### config.mk
export PLATFORM = asap7
export DESIGN_NAME = rll_key_loader
export DESIGN_NICKNAME = d
export VERILOG_FILES = /design/src/rtl/rll_key_loader.sv
export SDC_FILE = /design/constraint.sdc
export NUM_CORES = 1
export LEC_CHECK = 0
export BUFFER_PORTS_ARGS = -buffer_cell BUFx2_ASAP7_75t_R
export CORE_MARGIN = 1.5
export CORE_UTILIZATION = 25
export CORNER = BC
export CTS_CLUSTER_SIZE = 24
export DETAILED_ROUTE_END_ITERATION = 8
export GPL_TIMING_DRIVEN = 0
export PLACE_DENSITY_LB_ADDON = 0.12
export SLEW_MARGIN = 20
export SYNTH_ARGS = -nofsm -noshare
export SYNTH_HDL_FRONTEND = slang
export SYNTH_SLANG_ARGS = --single-unit
### constraint.sdc
# times in ps, capacitances in fF
create_clock -name clk -period 230 [get_ports clk]
set_input_delay 46 -clock clk [delete_from_list [all_inputs] [get_ports clk]]
set_output_delay 46 -clock clk [all_outputs]
set_load 2 [all_outputs]
### src/rtl/rll_key_loader.sv
// rll_key_loader
// Serial key-delivery stage in front of the locked combinational core.
// A frame of KEY_W data bits (LSB first) plus one even-parity bit is shifted
// into a shadow register. Only a parity-verified key is ever placed on
// key_out; at all other times the core sees DECOY_KEY.
//
// Handshake: a bit is transferred on a rising edge where nvm_valid && nvm_ready.
// nvm_ready is a registered output, high only while the FSM is in SHIFT, and it
// drops on the same edge that accepts the parity bit, so no extra bit is taken.
//
// All outputs are registered; there is no combinational input->output path.
module rll_key_loader #(
    parameter int               KEY_W     = 16,
    parameter logic [KEY_W-1:0] DECOY_KEY = KEY_W'(16'hA5C3)
) (
    input  logic             clk,
    input  logic             rst,
    input  logic             load_start,
    input  logic             nvm_valid,
    input  logic             nvm_bit,
    output logic             nvm_ready,
    output logic [KEY_W-1:0] key_out,
    output logic             key_valid,
    output logic             key_err,
    output logic             busy,
    output logic [2:0]       dbg_state_o
);

    // Counter must reach KEY_W (the index of the parity bit).
    localparam int               CNT_W    = $clog2(KEY_W + 1);
    localparam logic [CNT_W-1:0] CNT_LAST = CNT_W'(KEY_W);

    typedef enum logic [2:0] {
        ST_IDLE  = 3'd0,
        ST_SHIFT = 3'd1,
        ST_CHECK = 3'd2,
        ST_DONE  = 3'd3,
        ST_ERR   = 3'd4
    } state_t;

    state_t             state_q,  state_d;
    logic [CNT_W-1:0]   cnt_q,    cnt_d;
    logic [KEY_W-1:0]   shadow_q, shadow_d;
    logic               par_q,    par_d;
    logic [KEY_W-1:0]   key_q,    key_d;
    logic               valid_q,  valid_d;
    logic               err_q,    err_d;
    logic               ready_q,  ready_d;
    logic               busy_q,   busy_d;

    logic               accept;

    // ready_q is only ever set while in SHIFT, so this is the full transfer
    // condition.
    assign accept = nvm_valid && ready_q;

    // Next-state and next-output logic; every register holds by default.
    always_comb begin
        state_d  = state_q;
        cnt_d    = cnt_q;
        shadow_d = shadow_q;
        par_d    = par_q;
        key_d    = key_q;
        valid_d  = valid_q;
        err_d    = err_q;
        ready_d  = ready_q;
        busy_d   = busy_q;

        case (state_q)
            // Idle or holding a result: a start request clears any committed
            // key and error, hides the old key behind the decoy, and opens
            // the serial port on the very same edge.
            ST_IDLE, ST_DONE, ST_ERR: begin
                if (load_start) begin
                    state_d  = ST_SHIFT;
                    cnt_d    = '0;
                    shadow_d = '0;
                    par_d    = 1'b0;
                    key_d    = DECOY_KEY;
                    valid_d  = 1'b0;
                    err_d    = 1'b0;
                    ready_d  = 1'b1;
                    busy_d   = 1'b1;
                end
            end

            // Collect data bits into the shadow register; the bit taken
            // when the count equals KEY_W is the parity bit. load_start is
            // deliberately ignored here.
            ST_SHIFT: begin
                if (accept) begin
                    par_d = par_q ^ nvm_bit;
                    if (cnt_q == CNT_LAST) begin
                        state_d = ST_CHECK;
                        ready_d = 1'b0;
                    end else begin
                        for (int i = 0; i < KEY_W; i++) begin
                            if (cnt_q == CNT_W'(i)) begin
                                shadow_d[i] = nvm_bit;
                            end
                        end
                        cnt_d = cnt_q + CNT_W'(1);
                    end
                end
            end

            // One-cycle verdict: an even total of ones commits the shadow
            // key, anything else keeps the decoy and flags an error.
            ST_CHECK: begin
                ready_d = 1'b0;
                busy_d  = 1'b0;
                if (!par_q) begin
                    key_d   = shadow_q;
                    valid_d = 1'b1;
                    err_d   = 1'b0;
                    state_d = ST_DONE;
                end else begin
                    key_d   = DECOY_KEY;
                    valid_d = 1'b0;
                    err_d   = 1'b1;
                    state_d = ST_ERR;
                end
            end

            default: begin
                state_d  = ST_IDLE;
                cnt_d    = '0;
                shadow_d = '0;
                par_d    = 1'b0;
                key_d    = DECOY_KEY;
                valid_d  = 1'b0;
                err_d    = 1'b0;
                ready_d  = 1'b0;
                busy_d   = 1'b0;
            end
        endcase
    end

    // State and output registers; reset discards any partial frame.
    always_ff @(posedge clk) begin
        if (rst) begin
            state_q  <= ST_IDLE;
            cnt_q    <= '0;
            shadow_q <= '0;
            par_q    <= 1'b0;
            key_q    <= DECOY_KEY;
            valid_q  <= 1'b0;
            err_q    <= 1'b0;
            ready_q  <= 1'b0;
            busy_q   <= 1'b0;
        end else begin
            state_q  <= state_d;
            cnt_q    <= cnt_d;
            shadow_q <= shadow_d;
            par_q    <= par_d;
            key_q    <= key_d;
            valid_q  <= valid_d;
            err_q    <= err_d;
            ready_q  <= ready_d;
            busy_q   <= busy_d;
        end
    end

    assign nvm_ready   = ready_q;
    assign key_out     = key_q;
    assign key_valid   = valid_q;
    assign key_err     = err_q;
    assign busy        = busy_q;
    assign dbg_state_o = state_q;

endmodule

-- Yosys cells after proc, flatten, opt, wreduce, memory -nomap -nowiden
Index checks and enable logic that the tools add are counted.
- register bits: 45
- input bits: 5
- output and inout bits: 23
- word-level logic and storage cells: 136
- add/subtract/negate cells: 1
- equal/unequal tests: 40
- mux-type cells: 44
- bitwise operators: 3
- reductions and logical operators: 24
- operators with widths (kind ; number):
    16-bit case mux with 3 select lines ; 2
    16-bit 2-to-1 mux ; 5
    5-bit AND reduction ; 16
    5-bit by 4-bit equality test with 1-bit output, second input constant ; 8
    2-bit inequality test, second input constant ; 20
    1-bit 2-to-1 mux ; 23
    5-bit by 3-bit equality test with 1-bit output, second input constant ; 4
    5-bit 2-to-1 mux ; 3
    5-bit case mux with 3 select lines ; 1
    3-bit 2-to-1 mux ; 4
    5-bit by 2-bit equality test with 1-bit output, second input constant ; 2
    1-bit case mux with 3 select lines ; 3
    3-bit case mux with 3 select lines ; 1
    3-bit by 2-bit equality test with 1-bit output, second input constant ; 2
    3-bit AND reduction ; 2
    5-bit by 1-bit adder with 5-bit output, second input constant ; 1
    5-bit by 1-bit equality test with 1-bit output, second input constant ; 1
    5-bit equality test, second input constant ; 1
    5-bit logical NOT ; 1
    1-bit case mux with 2 select lines ; 2
    4-bit AND reduction ; 1
    3-bit by 1-bit equality test with 1-bit output, second input constant ; 1
    3-bit equality test, second input constant ; 1
    3-bit logical NOT ; 1
    other kinds (5) ; 6

-- Logic depth before layout (Yosys ltp)
Gate-level depths: netlist (run 1).
- depth in word-level cells: 5
- gate-level depth with buffers: 8

-- Worst setup path after synthesis (run 1)
OpenSTA, ideal clock, no wires.
- path kind: register to register
- start point: register state_q[0], in the netlist dbg_state_o[0]
- end point: register shadow_q[15]
- data arrival time: 201.2 ps
- slack: 14.9 ps
- stages on the path, launching flop included: 8
- path buffers: 1
- path through: DFFHQNx1 INVx4 OA211x2 OA21x2 OR5x1 BUFx3 OR4x1 AOI21x1
- cells in the longest elaborated chain, start to end: 4
- RTL lines (element ; line ; text):
    from (decl) ; 41 ; state_t state_q, state_d;
    from (signal assigned) ; 152 ; state_q <= state_d;
    3-bit by 2-bit equality test with 1-bit output, or another cell as far along ; 69 ; case (state_q)
    3-bit OR reduction ; 69 ;
    2-bit inequality test (no line) ; n/a ;
    5-bit AND reduction (no line) ; n/a ;
    to (signal assigned) ; 154 ; shadow_q <= shadow_d;
    to (decl) ; 43 ; logic [KEY_W-1:0] shadow_q, shadow_d;
Several ways; a longest one is shown, not always the timed one.
A chain may end at the register's enable or synchronous reset.

-- Worst setup path after layout (run 1)
Same ends and word-level chain as after synthesis.

==> impl_metrics.toml, run 1 <==
[detailed_routing]
num_vias = 2407
antenna_left = 0
wl_m4_um = 33
wire_per_inst_um = 1.96
wl_m2_um = 345
drt_iter0_drc = 18
m3_length_um = 352
drc_errors = 0
firstDrtPassIters = 2
totalWireLength_um = 749
vias_per_cell = 6.30

[grt]
grt_max_degree = 14
grt_util_m4 = 0.0131
overflow = 0
grt_use_m3 = 0.0828
grt_pass1_vias = 2240
grt_pass1_wl_mm = 1.16
top_usage_layer = "M2"
grt.total_usage = 0.0440
use_m2 = 0.107

[clock_tree]
cts_buffers = 5
cts_sinks = 45
clock_path_buffers = 2
ctsHtreeMaxLevel = 2
cts_setup_buffers = 0
clkTransAtPathRegs_ps = 21
cts-root-buf = "BUFx4"
clk_latency_ps = 44
tritoncts = "built"

[cells_and_area]
final_core_util = 0.299
mostFrequentLayoutCells = "44 x DFFHQNx1, 41 x BUFx2, 33 x AO21x1, 32 x INVx1, 19 x AOI21x1"
drive_gt1_frac = 0.295
area_growth_pct = 17.1
layoutNonFillerInstCount = 382
n_antenna_cell = 0
final_common_cell = "DFFHQNx1"
final_nets = 302

[power_and_ir_drop]
p_sw_mw = 0.483
pwr_density_cell_nw_per_um2 = 31100
clkPwrFrac = 0.185
p_total_mw = 1.21
p_sw_frac = 0.400
p_leak_nw = 23.0
intPower_mw = 0.725
p_comb_frac = 0.491
seqPwrFrac = 0.324
ir_worst_vdd_uv = 5590

[worst_setup_path]
end_kind = "register"
required_ps = 263
start_kind = "register"
startpoint = "dbg_state_o[0]"
rr_startpoint = "dbg_state_o[0]"
critPathArrivalTime_ps = 258
path_max_fanout = 10
critPathKind = "register to register"

[sta]
setup_tns_ps = 0
finalClockSkew_ps = 3.06
clock.fmax_mhz = 4440
slew_headroom = 0.819
rsz0062_at_grt = "no"
final_hold_viol_count = 0
period_needed_ps = 225
min_period_over_period = 0.979
setup_violations = 0
slew_viol_final = 0
tightestPinTransition_ps = 57.8

[yosys]
netlist_top_cells_area = "DFFHQNx1 40%, AO21x1 8.7%, AOI21x1 6.7%"
async_reset_ff_frac = 0
synthDistinctLibCells = 28
synth-seq-cells = 45
syn_area_sq_um = 33.1
yosysSeqAreaShare = 0.396
synth_cells = 264
synth_top_cell_area_share = 0.396
synth_top_area_cell = "DFFHQNx1"
syn-num-nets = 269
yosysWarnings = 1
synthFlopType = "DFFHQNx1"
syn_avg_cell_area_sq_um = 0.125

[floorplan]
fp.coreArea_sq_um = 130
die_area_sq_um = 210
rows = 42
ios = 28
die_w_um = 14.5
initial_utilization = 0.255
die_h_um = 14.5

[job]
cap_violations = 0

[hold_path]
worst_hold_path_type = "primary input to register"
hold_start = "nvm_bit"

[status]
outcome = "completed"

[placed_design]
io_buffers = 26
gp_congestion = 0.542
place_hpwl_um = 560
placed_cells = 374
-- logic make-up after synthesis --
group	Yosys count	synth area share
simple gates	77	0.213
compound gates	90	0.301
buf+inv	52	0.0890
flops	45	0.396
-- cell usage after synthesis, types with 8 or more instances --
library cell,n
OAI22x1,9
AOI21x1,19
NAND2x1,17
AO22x1,8
AO21x1,33
AND2x2,18
AND3x1,9
INVx1,32
OR3x1,13
DFFHQNx1,45
OA21x2,10
BUFx2,13
-- state kept, by name (all words and copies together), names as in the netlist --
| name | count |
|---|---|
| key_valid | 1 |
| par_q | 1 |
| key_err | 1 |
| key_out | 16 |
| busy | 1 |
| nvm_ready | 1 |
| shadow_q | 16 |
| cnt_q | 5 |
| dbg_state_o | 3 |
-- layer usage --
layer	part of all wire	vias to the layer above
M1	-	972
M2	0.46	1332
M3	0.47	81
M4	0.044	22
M5	0.023	0
M6	0	0
M7	0	-
-- timing repair --
item	CTS	global route
hold endpoints to repair	0	0
resized for setup	0	4
endpoints found under the setup margin	0	6
hold buffers	0	0
-- final timing paths --
check | cells after the start | endpoint | slack (ps)
max | 7 | shadow_q[15] | 5
min | 3 | par_q | 28
max reg2reg | 7 | shadow_q[15] | 5
min reg2reg | 1 | nvm_ready | 43
-- power groups by stage --
stage	Combinational (mW)	Clock, mW	Sequential [mW]
floorplan	0.483	0	0.400
global placement	0.588	0	0.404
detailed placement	0.586	0	0.403
CTS	0.587	0.229	0.390
global route	0.624	0.236	0.394
finish	0.593	0.224	0.391
-- layout make-up --
cell class              count  area [sq um]
fillers                   655          91.1
multi-input cells         167          17.2
flip-flops and latches     45          13.1
well taps                  84          2.45
repair buffers             26          1.90
inverters                  34          1.56
plain buffers              18          1.47
clock buffers               8          1.09
-- metrics by stage --
step,hold WS [ps],area [sq um],setup slack [ps]
final,27.5,38.8,4.81
after global routing,27.2,38.8,0.337
after floorplan,39.8,33.1,14.9
after detailed placement,42.7,37.4,4.34
after CTS,26.5,38.5,2.06
after global placement,42.7,37.4,4.22
-- worst max-delay path, cell delays in order, from the launching register on --
cell and delay, ps:
DFFHQNx2 54, INVx4 10, OA211x2 28, OA21x2 24, OR5x1 37, BUFx6f 17
OR4x1 30, AOI21x1 10
(Power assumes the default switching activity.)
==> run 2: changes to the inputs <==
--- a/config.mk
+++ b/config.mk
@@ -5,14 +5,15 @@
 export SDC_FILE = /design/constraint.sdc
 export NUM_CORES = 1
 export LEC_CHECK = 0
-export BUFFER_PORTS_ARGS = -buffer_cell BUFx2_ASAP7_75t_R
 export CORE_MARGIN = 1.5
 export CORE_UTILIZATION = 25
 export CORNER = BC
 export CTS_CLUSTER_SIZE = 24
 export DETAILED_ROUTE_END_ITERATION = 8
+export DONT_BUFFER_PORTS = 1
 export GPL_TIMING_DRIVEN = 0
 export PLACE_DENSITY_LB_ADDON = 0.12
+export SKIP_CTS_REPAIR_TIMING = 1
 export SLEW_MARGIN = 20
 export SYNTH_ARGS = -nofsm -noshare
 export SYNTH_HDL_FRONTEND = slang
==> constraint.sdc (replaced) <==
# times in ps, capacitances in fF
create_clock -name clk -period 230 [get_ports clk]
set_input_delay 46 -clock clk [delete_from_list [all_inputs] [get_ports clk]]
set_output_delay 46 -clock clk [all_outputs]
set_load 10 [all_outputs]
==> impl_metrics.toml, run 2 (same netlist as run 1, synthesis figures left out) <==
[placed_design]
io_buffers = 0
placed_cells = 348
place_area_sq_um = 35.6
place_hpwl_um = 558
gp_congestion = 0.543

[power_and_ir_drop]
pwr_density_cell_nw_per_um2 = 34700
p_sw_frac = 0.448
p_comb_frac = 0.523
clkPwrFrac = 0.173
ir_worst_vdd_uv = 5480
p_total_mw = 1.29
p_leak_nw = 21.7
p_sw_mw = 0.577
intPower_mw = 0.712
seqPwrFrac = 0.304

[hold_path]
hold_start = "nvm_bit"
min_to = "par_q"
whs_path_depth = 2
worst_hold_path_type = "primary input to register"

[grt]
grt_pass1_wl_mm = 1.17
overflow = 0
grt_max_degree = 14
grt_pass1_vias = 2229
grt.total_usage = 0.0450

[worst_setup_path]
critical-path-top-delay-family = "simple AND/OR/NAND/NOR gates"
required_ps = 262
critPathArrivalTime_ps = 255
path_cells = "BUFx6f, INVx5, AND2x2, OA21x2, OR5x1, BUFx6f, OR4x1, AOI21x1"
end_kind = "register"
start_kind = "register"
rr_startpoint = "dbg_state_o[1]"
max_stage_delay_ps = 41
path_max_fanout = 10
crit_top_cell = "BUFx6f"
critPathKind = "register to register"
rr_worst_depth = 8
crit_buf_inv = 3
crit_slowest_cell = "DFFHQNx1"
reg2reg_slack_ps = 7
r2r-end = "shadow_q[15]"

[cells_and_area]
drive_gt1_frac = 0.245
n_antenna_cell = 0
final_design_area_no_fill_sq_um = 37.2
layoutNonFillerInstCount = 358
fillCellCount = 614
mostFrequentLayoutCells = "43 x DFFHQNx1, 33 x AO21x1, 31 x INVx1, 19 x AOI21x1, 18 x AND2x2"
final_nets = 278
multi_input_area_sq_um = 17.2
final_common_cell = "DFFHQNx1"
regArea_sq_um = 13.2
area_growth_pct = 12.4

[floorplan]
die_area_sq_um = 210
die_w_um = 14.5
die_h_um = 14.5
rows = 42
initial_utilization = 0.255
ios = 28
fp.coreArea_sq_um = 130

[sta]
min_period_over_period = 0.970
rsz0062_at_grt = "no"
slew_headroom = 0.777
tightestPinTransition_ps = 71.2
slew_viol_final = 0
period_needed_ps = 223
clock.fmax_mhz = 4480
whs_ps = 11.7
setup_violations = 0
final_hold_viol_count = 0
finalClockSkew_ps = 2.69

[detailed_routing]
vias_per_cell = 6.50
m3_length_um = 351
drc_errors = 0
wire_per_inst_um = 2.11
firstDrtPassIters = 2
totalWireLength_um = 757
num_vias = 2327
wl_m2_um = 332
drt_iter0_drc = 42
antenna_left = 0
wl_m4_um = 50

[clock_tree]
clkTransAtPathRegs_ps = 20
cts-root-buf = "BUFx4"
cts_sinks = 45
ctsHtreeMaxLevel = 2
clock_path_buffers = 2
cts_buffers = 5
tritoncts = "built"
clk_latency_ps = 44

[job]
cap_violations = 0

[status]
outcome = "completed"
## run 2: per-layer routing
layer | share of wire | vias up | global-route usage
M7 | 0 | - | 0
M6 | 0 | 0 | 0
M5 | 0.029 | 0 | 0.0142
M4 | 0.066 | 21 | 0.0165
M3 | 0.46 | 84 | 0.0832
M2 | 0.44 | 1298 | 0.106
M1 | - | 924 | -
## run 2: worst reg2reg max path, stage by stage (launching register included)
cell and delay (ps):
DFFHQNx1 41, BUFx6f 17, INVx5 13, AND2x2 19, OA21x2 24, OR5x1 38, BUFx6f 18, OR4x1 31
AOI21x1 10
## run 2: cell type report
cell class | count | area share
inverters | 34 | 0.0439
repair buffers | 2 | 0.00470
well taps | 84 | 0.0658
multi-input cells | 167 | 0.462
flip-flops and latches | 45 | 0.353
clock buffers | 8 | 0.0294
plain buffers | 18 | 0.0411
## run 2: power groups by stage
stage	Combinational [mW]	Clock (mW)	Sequential (mW)
floorplan	0.581	0	0.400
global placement	0.652	0	0.404
detailed placement	0.650	0	0.404
CTS	0.651	0.227	0.391
global route	0.708	0.236	0.395
finish	0.675	0.222	0.392
## run 2: how the worst max path moves through the flow
stage | from | endpoint | slack (ps) | depth (start not counted)
4_1_cts | dbg_state_o[0] | shadow_q[15] | -13 | 7
3_5_place_dp | dbg_state_o[0] | shadow_q[15] | -9 | 7
6_report | dbg_state_o[1] | shadow_q[15] | 7 | 8
2_1_floorplan | dbg_state_o[0] | shadow_q[15] | 4 | 7
3_3_place_gp | dbg_state_o[0] | shadow_q[15] | -9 | 7
5_1_grt | dbg_state_o[2] | key_out[2] | 0.08 | 8
## run 2: through the flow
stage          utilization  TNS (ps)  setup slack, ps
3_5_place_dp         0.274     -71.1            -9.44
6_report             0.287         0             6.80
3_3_place_gp         0.274     -77.7            -9.17
2_1_floorplan            -         0             3.77
5_1_grt              0.287         0           0.0755
4_1_cts              0.282     -72.0            -12.6
==> run 3: changes to the inputs <==
--- a/config.mk
+++ b/config.mk
@@ -5,7 +5,6 @@
 export SDC_FILE = /design/constraint.sdc
 export NUM_CORES = 1
 export LEC_CHECK = 0
-export CORE_MARGIN = 1.5
 export CORE_UTILIZATION = 25
 export CORNER = BC
 export CTS_CLUSTER_SIZE = 24
==> impl_metrics.toml, run 3 (same netlist as run 1, synthesis figures left out) <==
[floorplan]
initial_utilization = 0.255
die_h_um = 13.5
die_w_um = 13.5
die_area_sq_um = 182
ios = 28
rows = 42
fp.coreArea_sq_um = 130

[detailed_routing]
num_vias = 2294
vias_per_cell = 6.43
wl_m2_um = 320
drt_iter0_drc = 19
drc_errors = 0
firstDrtPassIters = 3
wl_m4_um = 40
antenna_left = 0
totalWireLength_um = 723
m3_length_um = 340
wire_per_inst_um = 2.03

[grt]
overflow = 0
grt_pass1_wl_mm = 1.16
grt_max_degree = 15
grt.total_usage = 0.0512
grt_pass1_vias = 2189

[power_and_ir_drop]
p_sw_frac = 0.467
p_total_mw = 1.24
seqPwrFrac = 0.316
pwr_density_cell_nw_per_um2 = 33600
p_leak_nw = 21.2
ir_worst_vdd_uv = 5350
p_sw_mw = 0.577
intPower_mw = 0.659
clkPwrFrac = 0.149
p_comb_frac = 0.535

[clock_tree]
clock_path_buffers = 2
ctsHtreeMaxLevel = 2
tritoncts = "built"
cts_buffers = 5
cts_sinks = 45
clk_latency_ps = 44
clkTransAtPathRegs_ps = 21
cts-root-buf = "BUFx4"

[sta]
setup_violations = 0
slew_viol_final = 0
finalClockSkew_ps = 2.86
min_period_over_period = 0.998
period_needed_ps = 229
final_hold_viol_count = 0
tightestPinTransition_ps = 69.9
clock.fmax_mhz = 4360
slew_headroom = 0.782
rsz0062_at_grt = "yes"

[cells_and_area]
regArea_sq_um = 13.2
multi_input_area_sq_um = 17.2
final_design_area_no_fill_sq_um = 36.8
mostFrequentLayoutCells = "43 x DFFHQNx1, 33 x AO21x1, 31 x INVx1, 19 x AOI21x1, 18 x AND2x2"
n_antenna_cell = 0
final_nets = 277
final_common_cell = "DFFHQNx1"
fillCellCount = 600
drive_gt1_frac = 0.242
area_growth_pct = 11.2

[hold_path]
worst_hold_path_type = "primary input to register"

[worst_setup_path]
required_ps = 263
crit_slowest_cell = "DFFHQNx2"
critPathArrivalTime_ps = 262
critPathKind = "register to register"
path_cells = "INVx5, OA211x2, OA21x2, OR5x1, BUFx6f, OR4x1, AOI21x1"
max_stage_delay_ps = 54
path_max_fanout = 10
end_kind = "register"
start_kind = "register"

[placed_design]
gp_congestion = 0.565
place_area_sq_um = 35.6
io_buffers = 0
place_hpwl_um = 542

[status]
outcome = "completed"

[job]
cap_violations = 0
-- run 3: cell count changes in the layout (fill, tap and decap cells not counted) --
cell	before	now
INVx3	1	2
BUFx2	15	13
BUFx6f	2	1
INVx6	0	1
INVx5	2	1
BUFx4f	1	3
BUFx24	1	0
-- run 3: power groups by stage --
stage | Clock [mW] | Combinational, mW | Sequential (mW)
floorplan | 0 | 0.581 | 0.400
global placement | 0 | 0.650 | 0.404
detailed placement | 0 | 0.648 | 0.404
CTS | 0.188 | 0.649 | 0.391
global route | 0.196 | 0.693 | 0.394
finish | 0.184 | 0.662 | 0.391
-- run 3: path summary, 6_finish.rpt --
path                   from           end  slack, ps  cells after the start
max          dbg_state_o[0]  shadow_q[15]        0.6                      7
min                 nvm_bit         par_q         11                      2
max reg2reg  dbg_state_o[0]  shadow_q[15]        0.6                      7
min reg2reg       nvm_ready     nvm_ready         43                      1
-- run 3: through the flow --
stage / utilization / std cells / setup WS [ps] / TNS (ps) / hold WS, ps
floorplan: - / 264 / 3.77 / 0 / 39.8
global placement: 0.274 / 348 / -8.90 / -75.6 / 42.5
detailed placement: 0.274 / 348 / -8.94 / -61.2 / 41.9
CTS: 0.281 / 356 / -12.2 / -66.6 / 10.4
global route: 0.283 / 357 / -3.29 / -3.29 / 10.9
finish: 0.283 / 357 / 0.574 / 0 / 11.4
-- run 3: per-layer routing --
metal / share of wire / GRT usage
M2: 0.44 / 0.123
M3: 0.47 / 0.0952
M4: 0.055 / 0.0163
M5: 0.029 / 0.0159
M6: 0 / 0
M7: 0 / 0
-- run 3: area by class of cell --
cell class	instances	share of cell area
buffer	18	0.0400
clock buffer	7	0.0202
inverter	34	0.0436
sequential	45	0.357
timing repair buffer	1	0.00238
tap	84	0.0666
clock inverter	1	0.00317
multi-input combinational	167	0.467
-- run 3: worst max-delay path, delay by kind of cell (launching register included) --
| kind | cells | cell delay, ps |
|---|---|---|
| compound gates | 3 | 65 |
| buf+inv | 2 | 33 |
| flops | 1 | 54 |
| simple gates | 2 | 61 |
